<file path="src/rtl/mips_multicycle_ctrl.sv">
// mips_multicycle_ctrl: multi-cycle FETCH/DECODE/EXEC/MEM/WB sequencer for the 16-bit mini MIPS datapath.
module mips_multicycle_ctrl #(
  parameter int CNT_W = 16,
  parameter int MEM_TIMEOUT = 15,
  parameter int TO_W = 4
) (
  input  logic             clock,
  input  logic             rst_n,
  input  logic             run,
  input  logic [3:0]       op,
  input  logic             zero,
  input  logic             imem_ready,
  input  logic             dmem_ready,
  output logic             imem_req,
  output logic             ir_write,
  output logic             pc_write,
  output logic [1:0]       pc_src,
  output logic             reg_write,
  output logic             reg_dst,
  output logic             alu_src,
  output logic             mem_to_reg,
  output logic [2:0]       alu_op,
  output logic             dmem_read,
  output logic             dmem_write,
  output logic [2:0]       state,
  output logic             retired,
  output logic [CNT_W-1:0] instr_count,
  output logic [1:0]       trap
);
  typedef enum logic [2:0] {IDLE, FETCH, DECODE, EXEC, MEM, WB, HALT} state_t;
  state_t st;
  logic [TO_W-1:0] wait_cnt;
  logic is_lw, is_sw, is_br, is_j, taken, waiting, timeout;
  always_comb begin
    is_lw = op == 4'd4;
    is_sw = op == 4'd5;
    is_br = op == 4'd6 || op == 4'd7;
    is_j = op == 4'd8;
    taken = (op == 4'd6 && zero) || (op == 4'd7 && !zero);
    waiting = (st == FETCH && !imem_ready) || (st == MEM && !dmem_ready);
    timeout = waiting && wait_cnt == TO_W'(MEM_TIMEOUT - 1);
    retired = (st == EXEC && (is_br || is_j)) || (st == MEM && is_sw && dmem_ready) || st == WB;
    imem_req = st == FETCH;
    ir_write = st == FETCH && imem_ready;
    pc_write = ir_write || (st == EXEC && (is_j || taken));
    pc_src = st == EXEC ? (is_j ? 2'b10 : {1'b0, taken}) : 2'b00;
    reg_write = st == WB;
    reg_dst = st == WB && op == 4'd0;
    mem_to_reg = st == WB && is_lw;
    alu_src = (st == EXEC && op >= 4'd1 && op <= 4'd5) || st == MEM || (st == WB && is_lw);
    alu_op = st != EXEC ? 3'b000 :
             op == 4'd0 ? 3'b010 :
             op == 4'd2 ? 3'b011 :
             op == 4'd3 ? 3'b100 :
             is_br      ? 3'b001 : 3'b000;
    dmem_read = st == MEM && is_lw;
    dmem_write = st == MEM && is_sw;
    state = st;
  end
  // wait_cnt is zero on entry to FETCH/MEM because every other state clears it
  always_ff @(posedge clock or negedge rst_n) begin
    if (!rst_n) begin
      st <= IDLE;
      wait_cnt <= '0;
      instr_count <= '0;
      trap <= 2'b00;
    end else begin
      wait_cnt <= waiting ? wait_cnt + 1'b1 : '0;
      if (retired) instr_count <= instr_count + 1'b1;
      if (timeout) trap <= 2'b10;
      if (st == DECODE && op >= 4'd9) trap <= 2'b01;
      if (timeout) st <= HALT;
      else if (retired) st <= run ? FETCH : IDLE;
      else
        case (st)
          IDLE:    st <= run ? FETCH : IDLE;
          FETCH:   st <= imem_ready ? DECODE : FETCH;
          DECODE:  st <= op >= 4'd9 ? HALT : EXEC;
          EXEC:    st <= (is_lw || is_sw) ? MEM : WB;
          MEM:     st <= dmem_ready ? WB : MEM;
          default: st <= st;
        endcase
    end
  end
endmodule

</file>
<file path="config.mk">
export PLATFORM = ihp-sg13g2
export DESIGN_NAME = mips_multicycle_ctrl
export DESIGN_NICKNAME = d
export VERILOG_FILES = /design/src/rtl/mips_multicycle_ctrl.sv
export SDC_FILE = /design/constraint.sdc
export NUM_CORES = 1
export LEC_CHECK = 0
export BUFFER_PORTS_ARGS = -buffer_cell sg13g2_buf_4
export CELL_PAD_IN_SITES_DETAIL_PLACEMENT = 0
export CELL_PAD_IN_SITES_GLOBAL_PLACEMENT = 1
export CORE_MARGIN = 25
export CORE_UTILIZATION = 40
export CTS_BUF_LIST = sg13g2_buf_8
export DETAILED_ROUTE_END_ITERATION = 7
export PLACE_DENSITY = 0.77
export SETUP_SLACK_MARGIN = 0.4
export SLEW_MARGIN = 25
export SYNTH_ARGS = -nofsm -noshare
export SYNTH_HDL_FRONTEND = slang
export SYNTH_SLANG_ARGS = --single-unit
export TNS_END_PERCENT = 30
</file>
<file path="constraint.sdc">
create_clock -name clock -period 1.8 [get_ports clock]
set_input_delay 0.36 -clock clock [delete_from_list [all_inputs] [get_ports clock]]
set_output_delay 0.36 -clock clock [all_outputs]
set_load 0.02 [all_outputs]
</file>
<file path="ihp-sg13g2_excerpts/config.mk">
# From ihp-sg13g2/config.mk (excerpt)
# A value set with ?= is a default, which the design's own settings replace.
export DONT_USE_CELLS += \
sg13g2_lgcp_1 \
sg13g2_sighold \
sg13g2_slgcp_1 \
sg13g2_dfrbp_2
export MIN_ROUTING_LAYER    ?= Metal2
export MAX_ROUTING_LAYER    ?= Metal5
</file>
<file path="ihp-sg13g2_excerpts/tech.lef">
# From ihp-sg13g2/lef/sg13g2_tech.lef (excerpt)
LAYER Metal2
  TYPE ROUTING ;
  DIRECTION VERTICAL ;
  PITCH 0.48 ;
  WIDTH 0.20 ;
END Metal2
LAYER Metal3
  TYPE ROUTING ;
  DIRECTION HORIZONTAL ;
  PITCH 0.42 ;
  WIDTH 0.20 ;
END Metal3
LAYER Metal4
  TYPE ROUTING ;
  DIRECTION VERTICAL ;
  PITCH 0.48 ;
  WIDTH 0.20 ;
END Metal4
LAYER Metal5
  TYPE ROUTING ;
  DIRECTION HORIZONTAL ;
  PITCH 0.42 ;
  WIDTH 0.20 ;
END Metal5
# From ihp-sg13g2/lef/sg13g2_stdcell.lef (excerpt)
SITE CoreSite
  CLASS CORE ;
  SIZE 0.48 BY 3.78 ;
END CoreSite
</file>
<file path="ihp-sg13g2_excerpts/setRC.tcl">
# From ihp-sg13g2/setRC.tcl (excerpt)
# Resistance in kohm and capacitance in pF, per um of wire. Final timing uses extracted values instead.
set_layer_rc -layer Metal2 -resistance 2.53519E-03 -capacitance 1.69121E-04
set_layer_rc -layer Metal3 -resistance 1.54329E-03 -capacitance 1.82832E-04
set_layer_rc -layer Metal4 -resistance 6.31424E-04 -capacitance 1.66454E-04
set_layer_rc -layer Metal5 -resistance 6.84051E-04 -capacitance 8.57431E-05
set_wire_rc -signal -resistance 2.07259E-03 -capacitance 1.73072E-04
set_wire_rc -clock -resistance 2.48603E-03 -capacitance 1.44812E-04
</file>
<file path="ihp-sg13g2_excerpts/cells.lib">
/* Excerpt of the cell library that the flow read, with its values unchanged. Cells: for some kinds
   of gate, the type with the most instances after synthesis of run 1. It also covers part of the
   worst setup path after synthesis of run 1. Some of that path's arcs have their delay table, in
   full. Everything else is left out. */
/* ihp-sg13g2/lib/sg13g2_stdcell_typ_1p20V_25C.lib */
library (sg13g2_stdcell_typ_1p20V_25C) {
  delay_model : table_lookup;
  capacitive_load_unit (1,pf);
  leakage_power_unit : "1pW";
  time_unit : "1ns";
  voltage_unit : "1V";
  nom_temperature : 25;
  nom_voltage : 1.2;
  operating_conditions (sg13g2_stdcell_typ_1p20V_25C) {
    process : 1;
    temperature : 25;
    voltage : 1.2;
  }
  lu_table_template (TIMING_DELAY_7x7ds1) {
    variable_1 : input_net_transition;
    variable_2 : total_output_net_capacitance;
  }
  cell (sg13g2_dfrbpq_1) {
    area : 48.9888;
    cell_leakage_power : 510.516;
    pin (Q) {
      direction : "output";
      function : "IQ";
      max_capacitance : 0.3;
      timing () {
        related_pin : "CLK";
        timing_sense : non_unate;
        timing_type : rising_edge;
        cell_rise (TIMING_DELAY_7x7ds1) {
          index_1 ("0.0186, 0.0966, 0.174, 0.3294, 0.6408, 1.263, 2.5074");
          index_2 ("0.001, 0.0234, 0.039, 0.0648, 0.108, 0.18, 0.3");
          values ( \
            "0.156312, 0.221556, 0.264872, 0.336742, 0.456284, 0.655461, 0.98727", \
            "0.193883, 0.259702, 0.303134, 0.374646, 0.494267, 0.693571, 1.02603", \
            "0.219552, 0.28525, 0.328671, 0.400172, 0.519756, 0.718981, 1.05283", \
            "0.258003, 0.323679, 0.367198, 0.438686, 0.558207, 0.75734, 1.0894", \
            "0.313349, 0.378983, 0.422406, 0.494019, 0.613563, 0.812697, 1.14462", \
            "0.389671, 0.455303, 0.498808, 0.570266, 0.689911, 0.889149, 1.22102", \
            "0.492522, 0.55849, 0.601935, 0.673454, 0.793027, 0.992345, 1.32417" \
          );
        }
      }
    }
    pin (CLK) {
      direction : "input";
      capacitance : 0.00276968;
    }
    pin (D) {
      direction : "input";
      capacitance : 0.00141962;
    }
    pin (RESET_B) {
      direction : "input";
      capacitance : 0.00508666;
    }
    ff (IQ,IQN) {
      clear : "RESET_B'";
      clocked_on : "CLK";
      next_state : "D";
    }
  }
  cell (sg13g2_nand2_1) {
    area : 7.2576;
    cell_leakage_power : 81.2456;
    pin (Y) {
      direction : "output";
      function : "!(A*B)";
      max_capacitance : 0.3;
    }
    pin (A) {
      direction : "input";
      capacitance : 0.00288593;
    }
    pin (B) {
      direction : "input";
      capacitance : 0.00297812;
    }
  }
  cell (sg13g2_nor2_1) {
    area : 7.2576;
    cell_leakage_power : 82.9235;
    pin (Y) {
      direction : "output";
      function : "!(A+B)";
      max_capacitance : 0.3;
    }
    pin (A) {
      direction : "input";
      capacitance : 0.00304068;
    }
    pin (B) {
      direction : "input";
      capacitance : 0.00291906;
    }
  }
  cell (sg13g2_or3_1) {
    area : 12.7008;
    pin (X) {
      direction : "output";
      function : "(A+B+C)";
      max_capacitance : 0.3;
      timing () {
        related_pin : "C";
        timing_sense : positive_unate;
        timing_type : combinational;
        cell_rise (TIMING_DELAY_7x7ds1) {
          index_1 ("0.0186, 0.0966, 0.174, 0.3294, 0.6408, 1.263, 2.5074");
          index_2 ("0.001, 0.0234, 0.039, 0.0648, 0.108, 0.18, 0.3");
          values ( \
            "0.0563994, 0.122522, 0.165827, 0.23746, 0.356866, 0.555543, 0.886858", \
            "0.0926472, 0.159668, 0.203109, 0.274635, 0.393988, 0.593737, 0.924488", \
            "0.11542, 0.183625, 0.2273, 0.298759, 0.418055, 0.617061, 0.948263", \
            "0.147481, 0.219189, 0.262248, 0.333426, 0.452762, 0.651883, 0.982768", \
            "0.191863, 0.271665, 0.314704, 0.385793, 0.504485, 0.702911, 1.03452", \
            "0.24877, 0.34367, 0.387653, 0.458886, 0.576995, 0.775897, 1.10679", \
            "0.318569, 0.438842, 0.487525, 0.560107, 0.680719, 0.877619, 1.20917" \
          );
        }
      }
    }
    pin (A) {
      direction : "input";
      capacitance : 0.00259423;
    }
    pin (B) {
      direction : "input";
      capacitance : 0.00252763;
    }
    pin (C) {
      direction : "input";
      capacitance : 0.00240308;
    }
  }
  cell (sg13g2_xor2_1) {
    area : 14.5152;
    cell_leakage_power : 184.817;
    pin (X) {
      direction : "output";
      function : "(A^B)";
      max_capacitance : 0.3;
    }
    pin (A) {
      direction : "input";
      capacitance : 0.00574527;
    }
    pin (B) {
      direction : "input";
      capacitance : 0.00513561;
    }
  }
}
</file>
== Word level (Yosys, flattened, before mapping) ==
Cells that the tools add are included.
W data, S select, Z words.

* Bits in registers: 25
* Input port bits: 10
* Output and inout bits: 36
* Word-level logic and storage cells: 75

* $add $sub $neg: 2
* Order comparisons: 3
* Equal/unequal tests: 14
* Mux-type cells: 18
* Reductions and logical operators: 34

{| class="wikitable"
|+ Operators with widths
! kind !! count
|-
| $mux W3 || 7
|-
| $add A16 B1 Y16 const B || 1
|-
| $eq A4 B3 Y1 const B || 4
|-
| $logic_and A1 B1 Y1 || 16
|-
| $pmux W3 S5 || 1
|-
| $logic_or A1 B1 Y1 || 11
|-
| $mux W2 || 5
|-
| $eq A4 B2 Y1 const B || 2
|-
| $eq A4 B4 Y1 const B || 2
|-
| $reduce_bool A7 Y1 || 1
|-
| $eq A3 B2 Y1 const B || 2
|-
| $eq A3 B3 Y1 const B || 2
|-
| $add A4 B1 Y4 const B || 1
|-
| $ge A4 B1 Y1 const B || 1
|-
| $ge A4 B4 Y1 const B || 1
|-
| $le A4 B3 Y1 const B || 1
|-
| $logic_not A4 Y1 || 1
|-
| $mux W1 || 4
|-
| $mux W4 || 1
|-
| $eq A3 B1 Y1 const B || 1
|-
| $logic_not A1 Y1 || 3
|-
| $logic_not A3 Y1 || 1
|-
| $ne A3 B2 Y1 const B || 1
|-
| $reduce_bool A2 Y1 || 1
|}

== Longest topological paths before layout ==
Gate-level depths: netlist of run 1.

* Word-level depth: 8
* Mapped depth: 7
* Gate-level depth less buffers: 6

== Worst setup path after synthesis of run 1 ==
Ideal clock, no wire load.

* Path kind: reg2out
* Start point: register st[1], in the netlist state[1]
* End point: output port pc_write
* Arrival: 1212 ps
* Data required time: 1440 ps
* Setup slack: 228 ps
* Stages on the path, launching flop included: 7
* Buffers on the path: 1
* Cells stage by stage: dfrbpq_1 -> buf_2 -> nor2b_1 -> and2_1 -> nand2_1 -> nor3_1 -> or3_1

* Word-level cells in the longest chain between the ends: 3
* Elaborated cells on any way between the ends: 5
* Those cells by class: eq/ne: 2; reduce/logical: 3

{| class="wikitable"
|+ RTL lines
! element !! RTL line !! source
|-
| start, declared || 31 || <nowiki>state_t st;</nowiki>
|-
| start signal, assigned || 73 || <nowiki>else if (retired) st <= run ? FETCH : IDLE;</nowiki>
|-
| start signal, assigned || 76 || <nowiki>IDLE: st <= run ? FETCH : IDLE;</nowiki>
|-
| start signal, assigned || 77 || <nowiki>FETCH: st <= imem_ready ? DECODE : FETCH;</nowiki>
|-
| $eq A3 B1 Y1 / $eq A3 B2 Y1 (equally long branches) || 44, 45 ||
|-
| $logic_and A1 B1 Y1, on equally long branches || 44, 45 ||
|-
| $logic_or A1 B1 Y1 (*) || 45 || <nowiki>pc_write = ir_write || (st == EXEC && (is_j || taken));</nowiki>
|-
| end, declared || 16 || <nowiki>output logic pc_write,</nowiki>
|}

Every way passes the cells marked *; elsewhere a longest branch is shown, timed or not.

== Final worst setup path of run 1 ==
Same ends and word-level chain as after synthesis.

== Use of the excerpt's cells after synthesis of run 1 ==
{| class="wikitable"
|+ Cells by type
! cell type !! count !! total area (um2)
|-
| dfrbpq_1 || 25 || 1224.7
|-
| nand2_1 || 14 || 101.6
|-
| xor2_1 || 13 || 188.7
|-
| nor2_1 || 13 || 94.3
|-
| or3_1 || 1 || 12.7
|-
| other types (25) || 96 || 1039.6
|-
| total || 162 || 2661.6
|}

== Cell delays on the worst setup path before layout of run 1 ==
Ideal clock, no wire load.

* Path kind: reg2out
* Launch clock arrival: 0.0000 ns

{| class="wikitable"
|+ Arcs
! cell type !! arc !! transitions !! slew at the input (ns) !! fanout !! load capacitance (pF) !! cell delay (ns)
|-
| dfrbpq_1 || CLK -> Q || rise -> rise || 0.0000 || 7 || 0.0356 || 0.2464
|-
| buf_2 || A -> X || rise -> rise || 0.1522 || 10 || 0.0297 || 0.1562
|-
| nor2b_1 || B_N -> Y || rise -> rise || 0.0740 || 2 || 0.0055 || 0.1222
|-
| and2_1 || B -> X || rise -> rise || 0.0645 || 4 || 0.0114 || 0.1214
|-
| nand2_1 || B -> Y || rise -> fall || 0.0608 || 3 || 0.0087 || 0.0825
|-
| nor3_1 || B -> Y || fall -> rise || 0.0641 || 2 || 0.0225 || 0.2788
|-
| or3_1 || C -> X || rise -> rise || 0.3129 || 1 || 0.0200 || 0.2046
|}

* Arrival: 1.2121 ns
* Data required time: 1.4400 ns
* Setup slack: 0.2279 ns

==> results of run 1 <==
## cell families (layout without fill, tap and decap cells)
logic type,after synthesis,in the layout,share of synthesized area [%]
flip-flops,25,25,46.0
XOR/XNOR,20,20,10.9
buffers and inverters,19,96,6.54
AO/OA/AOI/OAI,16,16,6.27
AND/OR/NAND/NOR,82,82,30.3
## power groups by stage
stage	clock [µW]	sequential [µW]	combinational, µW
floorplan	0	1110	468
global placement	0	1060	824
detailed placement	0	1060	831
CTS	354	1060	916
global route	377	1080	1040
finish	350	1060	948
## metrics by stage
step | total power (µW) | instance area, µm² | setup WS [ps]
finish | 2350 | 3670 | 371
global route | 2500 | 3670 | 308
CTS | 2330 | 3580 | 374
detailed placement | 1890 | 3310 | 228
global placement | 1880 | 3310 | 272
floorplan | 1580 | 2690 | 421
## final cells by class
type / instances / area [µm²] / area share (%)
Clock buffer: 5 / 118 / 3.22
Clock inverter: 3 / 16.3 / 0.445
Inverter: 12 / 68.9 / 1.88
Multi-Input combinational cell: 118 / 1310 / 35.7
Sequential cell: 25 / 1230 / 33.5
Timing Repair Buffer: 76 / 925 / 25.2
## path summary, 6_finish.rpt
check / start / endpoint / depth (start not counted)
min in group asynchronous: rst_n / instr_count[8]$_DFFE_PN0P_ / 1
max: state[1]$_DFFE_PN0P_ / pc_write / 7
max in group asynchronous: rst_n / instr_count[15]$_DFFE_PN0P_ / 2
min reg2reg: instr_count[15]$_DFFE_PN0P_ / instr_count[15]$_DFFE_PN0P_ / 1
min: instr_count[15]$_DFFE_PN0P_ / instr_count[15]$_DFFE_PN0P_ / 1
max reg2reg: state[1]$_DFFE_PN0P_ / instr_count[10]$_DFFE_PN0P_ / 9
## Yosys cell counts
cell type / n / area [µm²]
buf_1: 2 / 14.5
nor4_2: 3 / 65.3
dfrbpq_1: 25 / 1220
nand3_1: 5 / 45.4
or2_1: 2 / 18.1
nor4_1: 8 / 87.1
nand4_1: 5 / 54.4
o21ai_1: 4 / 36.3
nor2_1: 13 / 94.3
nand2b_1: 6 / 54.4
and4_2: 1 / 16.3
buf_2: 1 / 9.07
xor2_1: 13 / 189
a21oi_1: 6 / 54.4
or3_1: 1 / 12.7
a22oi_1: 2 / 21.7
inv_1: 12 / 65.3
a21o_1: 2 / 25.4
nand3b_1: 3 / 38.1
buf_8: 3 / 70.8
a221oi_1: 2 / 29.0
buf_4: 1 / 14.5
and2_1: 4 / 36.3
nor3_2: 2 / 32.7
nor2b_1: 5 / 45.4
nand2b_2: 1 / 14.5
nand2_1: 14 / 102
nor3_1: 7 / 63.5
xnor2_1: 7 / 102
and3_1: 2 / 25.4
## per-layer routing
metal | share of wire [%] | global-route usage [%] | vias to the layer above | wire (µm)
Metal5 | 0 | 0 | - | 0
Metal4 | 0.88 | 0 | 0 | 53
Metal3 | 46 | 7.58 | 12 | 2770
Metal2 | 53 | 12.6 | 637 | 3230
Metal1 | - | - | 724 | -
## state kept, by name (all words and copies together), names as in the netlist
register and flops:
trap 2, instr_count 16, wait_cnt 4, state 3
## worst max-delay path, stage by stage, from the launching register on
cell and delay, ps:
dfrbpq_2 190, buf_2 90, nor2b_2 110, and2_2 130, nand2_2 80, nor3_2 110, or3_1 110, buf_4 100
## timing repair
action	CTS	global route
setup buffers	13	5
cloned	0	0
endpoints found under the setup margin	21	21
pin swaps	4	5
gates resized for setup	12	7
==> impl_metrics.yaml, run 1 <==
status:
  status: "completed"
die:
  io_pins: 46
  taps: 0
  die_y_um: 132
  die-area_mm2: 0.0173
  core_area_mm2: 0.00644
  initial_utilization_pct: 41.3
  die_width_um: 132
  rows: 21
cells_and_area:
  nNetsFinal: 248
  final_cells: 239
  drive_gt1_share_pct: 31.8
  final_cell_mix: "buf_4 (44), buf_1 (26), dfrbpq_1 (22)"
  nFillCells: 361
  diodes: 0
  utilization_pct: 56.9
  layout_commonest_cell: "buf_4"
  area_growth_pct: 37.8
pwr:
  p_int_uw: 1620
  seq_power_share_pct: 44.9
  switching_share_pct: 31.0
  p_leak_uw: 0.197
  netSwitchingPower_uw: 729
  p_clk_share_pct: 14.9
  power.density_mw_per_mm2: 642
  combPwrFrac_pct: 40.3
  ir_worst_vdd_mv: 5.79
critical_path:
  r2r_slack_ps: 480
  startpoint_type: "flop"
  endpoint_kind: "primary output"
  worstPathRequired_ps: 1440
  cp_max_fo: 4
  path_class: "reg2out"
  arrival_ps: 1070
sta:
  period_needed_ps: 1430
  whs_ps: 277
  finalCritPeriodShare_pct: 79.4
  finalHoldViolCount: 0
  tightest_slew_ps: 296
  relSlewSlack_pct: 88.2
  rsz0062_at_grt: "true"
  maxSlewViolCount: 0
  fmax_ghz: 0.700
  tns_ps: 0
  setup_viol: 0
  drv_fanout: 0
  clock_skew_ps: 1.20
global_routing:
  grt_pass1_wl_um: 9660
  first_global_vias: 1449
  grt_overflow: 0
  grt_max_degree: 9
  track_usage_pct: 4.89
  antenna_found_initial: 0
synthesis:
  syn_inst: 162
  yosys_warnings: 1
  netlist_area_mm2: 0.00266
  synth.net_count: 172
  syn_area_per_cell_um2: 16.4
  yosys_register_bits: 25
  ys_seq_area_share_pct: 46.0
  ys_types: 30
clocking:
  clk_pin_slew_ps: 30
  insertion_delay_ps: 140
  clockRootBuffer: "buf_8"
  cts_buffers: 5
  clk_path_buf_depth: 2
  cts_tree: "done"
  ctsHoldBuffers: 0
  clock_sinks: 25
  htree_num_levels: 2
placement:
  port_buffers: 45
  place.gp.congestion: 0.548
  placedCellCount: 213
  post-dp-hpwl_um: 4850
route:
  wirelength_um: 6050
  dr.pass1.iters: 4
  via_per_inst: 5.74
  drc: 0
  drt-initial-drc-count: 70
  routedWlPerCell_um: 25.3
  final_antenna_net_count: 0
  num_vias: 1373
run:
  maxCapViolations: 0
hold_path:
  min_path_type: "reg2reg"
(Power assumes the default switching activity.)
==> inputs of run 2 (changes only) <==
==> constraint.sdc (replaced) <==
create_clock -name clock -period 1.48 [get_ports clock]
set_input_delay 0.296 -clock clock [delete_from_list [all_inputs] [get_ports clock]]
set_output_delay 0.296 -clock clock [all_outputs]
set_load 0.02 [all_outputs]
==> impl_metrics.yaml, run 2 (synthesis results as in run 1) <==
status:
  status: "completed"
critical_path:
  worstPathRequired_ps: 1180
  arrival_ps: 1040
  path_class: "reg2out"
  crit_path_max_incr_delay_ps: 210
  startpoint_type: "flop"
  crit_chain: "buf_8, nor2b_2, and2_2, nand2_2, nor3_2, or3_1, buf_8"
  cpMaxStageDelayCell: "dfrbpq_2"
  endpoint_kind: "primary output"
  cp_max_fo: 5
  cpMostUsedCell: "buf_8"
die:
  die_y_um: 132
  taps: 0
  die_width_um: 132
  initial_utilization_pct: 41.3
  io_pins: 46
  rows: 21
  die-area_mm2: 0.0173
  core_area_mm2: 0.00644
pwr:
  switching_share_pct: 31.6
  seq_power_share_pct: 42.0
  netSwitchingPower_uw: 970
  p_clk_share_pct: 13.6
  ir_worst_vdd_mv: 7.00
  power.density_mw_per_mm2: 772
  combPwrFrac_pct: 44.3
  totalPowerFinal_uw: 3070
  p_int_uw: 2100
  p_leak_uw: 0.189
sta:
  relSlewSlack_pct: 87.6
  setup_viol: 0
  finalCritPeriodShare_pct: 90.4
  drv_fanout: 0
  tightest_slew_ps: 310
  fmax_ghz: 0.748
  rsz0062_at_grt: "true"
  maxSlewViolCount: 0
  tns_ps: 0
  period_needed_ps: 1340
  finalHoldViolCount: 0
  clock_skew_ps: 1.93
  setup_ws_ps: 143
cells_and_area:
  largest_reg_flops: 16
  final_cell_mix: "buf_4 (41), buf_1 (37), dfrbpq_1 (20)"
  drive_gt1_share_pct: 37.5
  regArea_mm2: 0.00123
  layout_commonest_cell: "buf_4"
  multiInputGateArea_mm2: 0.00138
  area_growth_pct: 49.5
  design_area_mm2: 0.00398
  regMostFlops: "instr_count"
  diodes: 0
  nNetsFinal: 268
  nFillCells: 328
route:
  via_per_inst: 5.54
  final_antenna_net_count: 0
  routedWlPerCell_um: 25.0
  num_vias: 1434
  drc: 0
  wirelength_um: 6470
  drt-initial-drc-count: 69
  dr.pass1.iters: 4
clocking:
  htree_num_levels: 2
  cts_buffers: 5
  insertion_delay_ps: 140
  clk_path_buf_depth: 2
  clk_pin_slew_ps: 30
  clockRootBuffer: "buf_8"
  clock_sinks: 25
  ctsHoldBuffers: 0
  cts_tree: "done"
placement:
  port_buffers: 45
  post-dp-hpwl_um: 4800
  place.gp.congestion: 0.546
  post-place-ws_ps: 75.3
  place_area_mm2: 0.00335
global_routing:
  antenna_found_initial: 0
  track_usage_pct: 4.96
  grt_overflow: 0
  grt_pass1_wl_um: 9940
  first_global_vias: 1510
  grt_max_degree: 9
hold_path:
  min_path_type: "reg2reg"
run:
  maxCapViolations: 0
run 2: cell types whose count changed in the layout (fill, tap and decap cells not counted), moves of 2 or more:
cell / delta
dfrbpq_2: +2
nor3_2: +2
dfrbpq_1: -2
buf_8: +6
buf_1: +11
nor3_1: -2
buf_4: -3
buf_2: +6
nor4_2: +4
nor4_1: -4
run 2: what timing repair did:
item | CTS | global route
setup buffers | 29 | 9
setup endpoints to repair | 33 | 37
resized for setup | 22 | 13
pin swaps | 9 | 9
run 2: final cells by class:
class	count	share of cell area [%]
Timing Repair Buffer	96	29.1
Inverter	12	1.73
Clock inverter	3	0.410
Clock buffer	5	2.96
Multi-Input combinational cell	118	34.8
Sequential cell	25	31.0
run 2: power by group through the flow:
stage	clock network (µW)	registers (µW)	logic [µW]
CTS	422	1290	1280
global route	442	1320	1480
global placement	0	1290	1040
floorplan	0	1360	586
finish	418	1290	1360
detailed placement	0	1300	1050
run 2: final timing paths:
check	startpoint	to	slack [ps]	cells after the start
setup / recovery	state[1]$_DFFE_PN0P_	pc_write	140	7
hold / removal	instr_count[15]$_DFFE_PN0P_	instr_count[15]$_DFFE_PN0P_	280	1
setup reg to reg	state[1]$_DFFE_PN0P_	instr_count[5]$_DFFE_PN0P_	160	10
hold reg to reg	instr_count[15]$_DFFE_PN0P_	instr_count[15]$_DFFE_PN0P_	280	1
max in group asynchronous	rst_n	instr_count[6]$_DFFE_PN0P_	830	2
min in group asynchronous	rst_n	instr_count[3]$_DFFE_PN0P_	370	1
run 2: metrics by stage:
step	hold WS, ps	cells	util, %
floorplan	283	162	-
global placement	277	213	52.0
detailed placement	272	213	52.0
CTS	285	250	59.5
global route	295	259	61.8
finish	282	259	61.8
run 2: per-layer routing:
layer   GRT usage (%)  up-vias  wire length (µm)
Metal5              0        -                 0
Metal4         0.0793        0                49
Metal3           7.16       18              2620
Metal2           13.3      650              3800
Metal1              -      766                 -
run 2: critical path: cells and delay by family, from the launching register on:
family                 cells  cell delay [ps]
and+or+nand+nor            5              540
DFF                        1              210
buffers and inverters      2              160
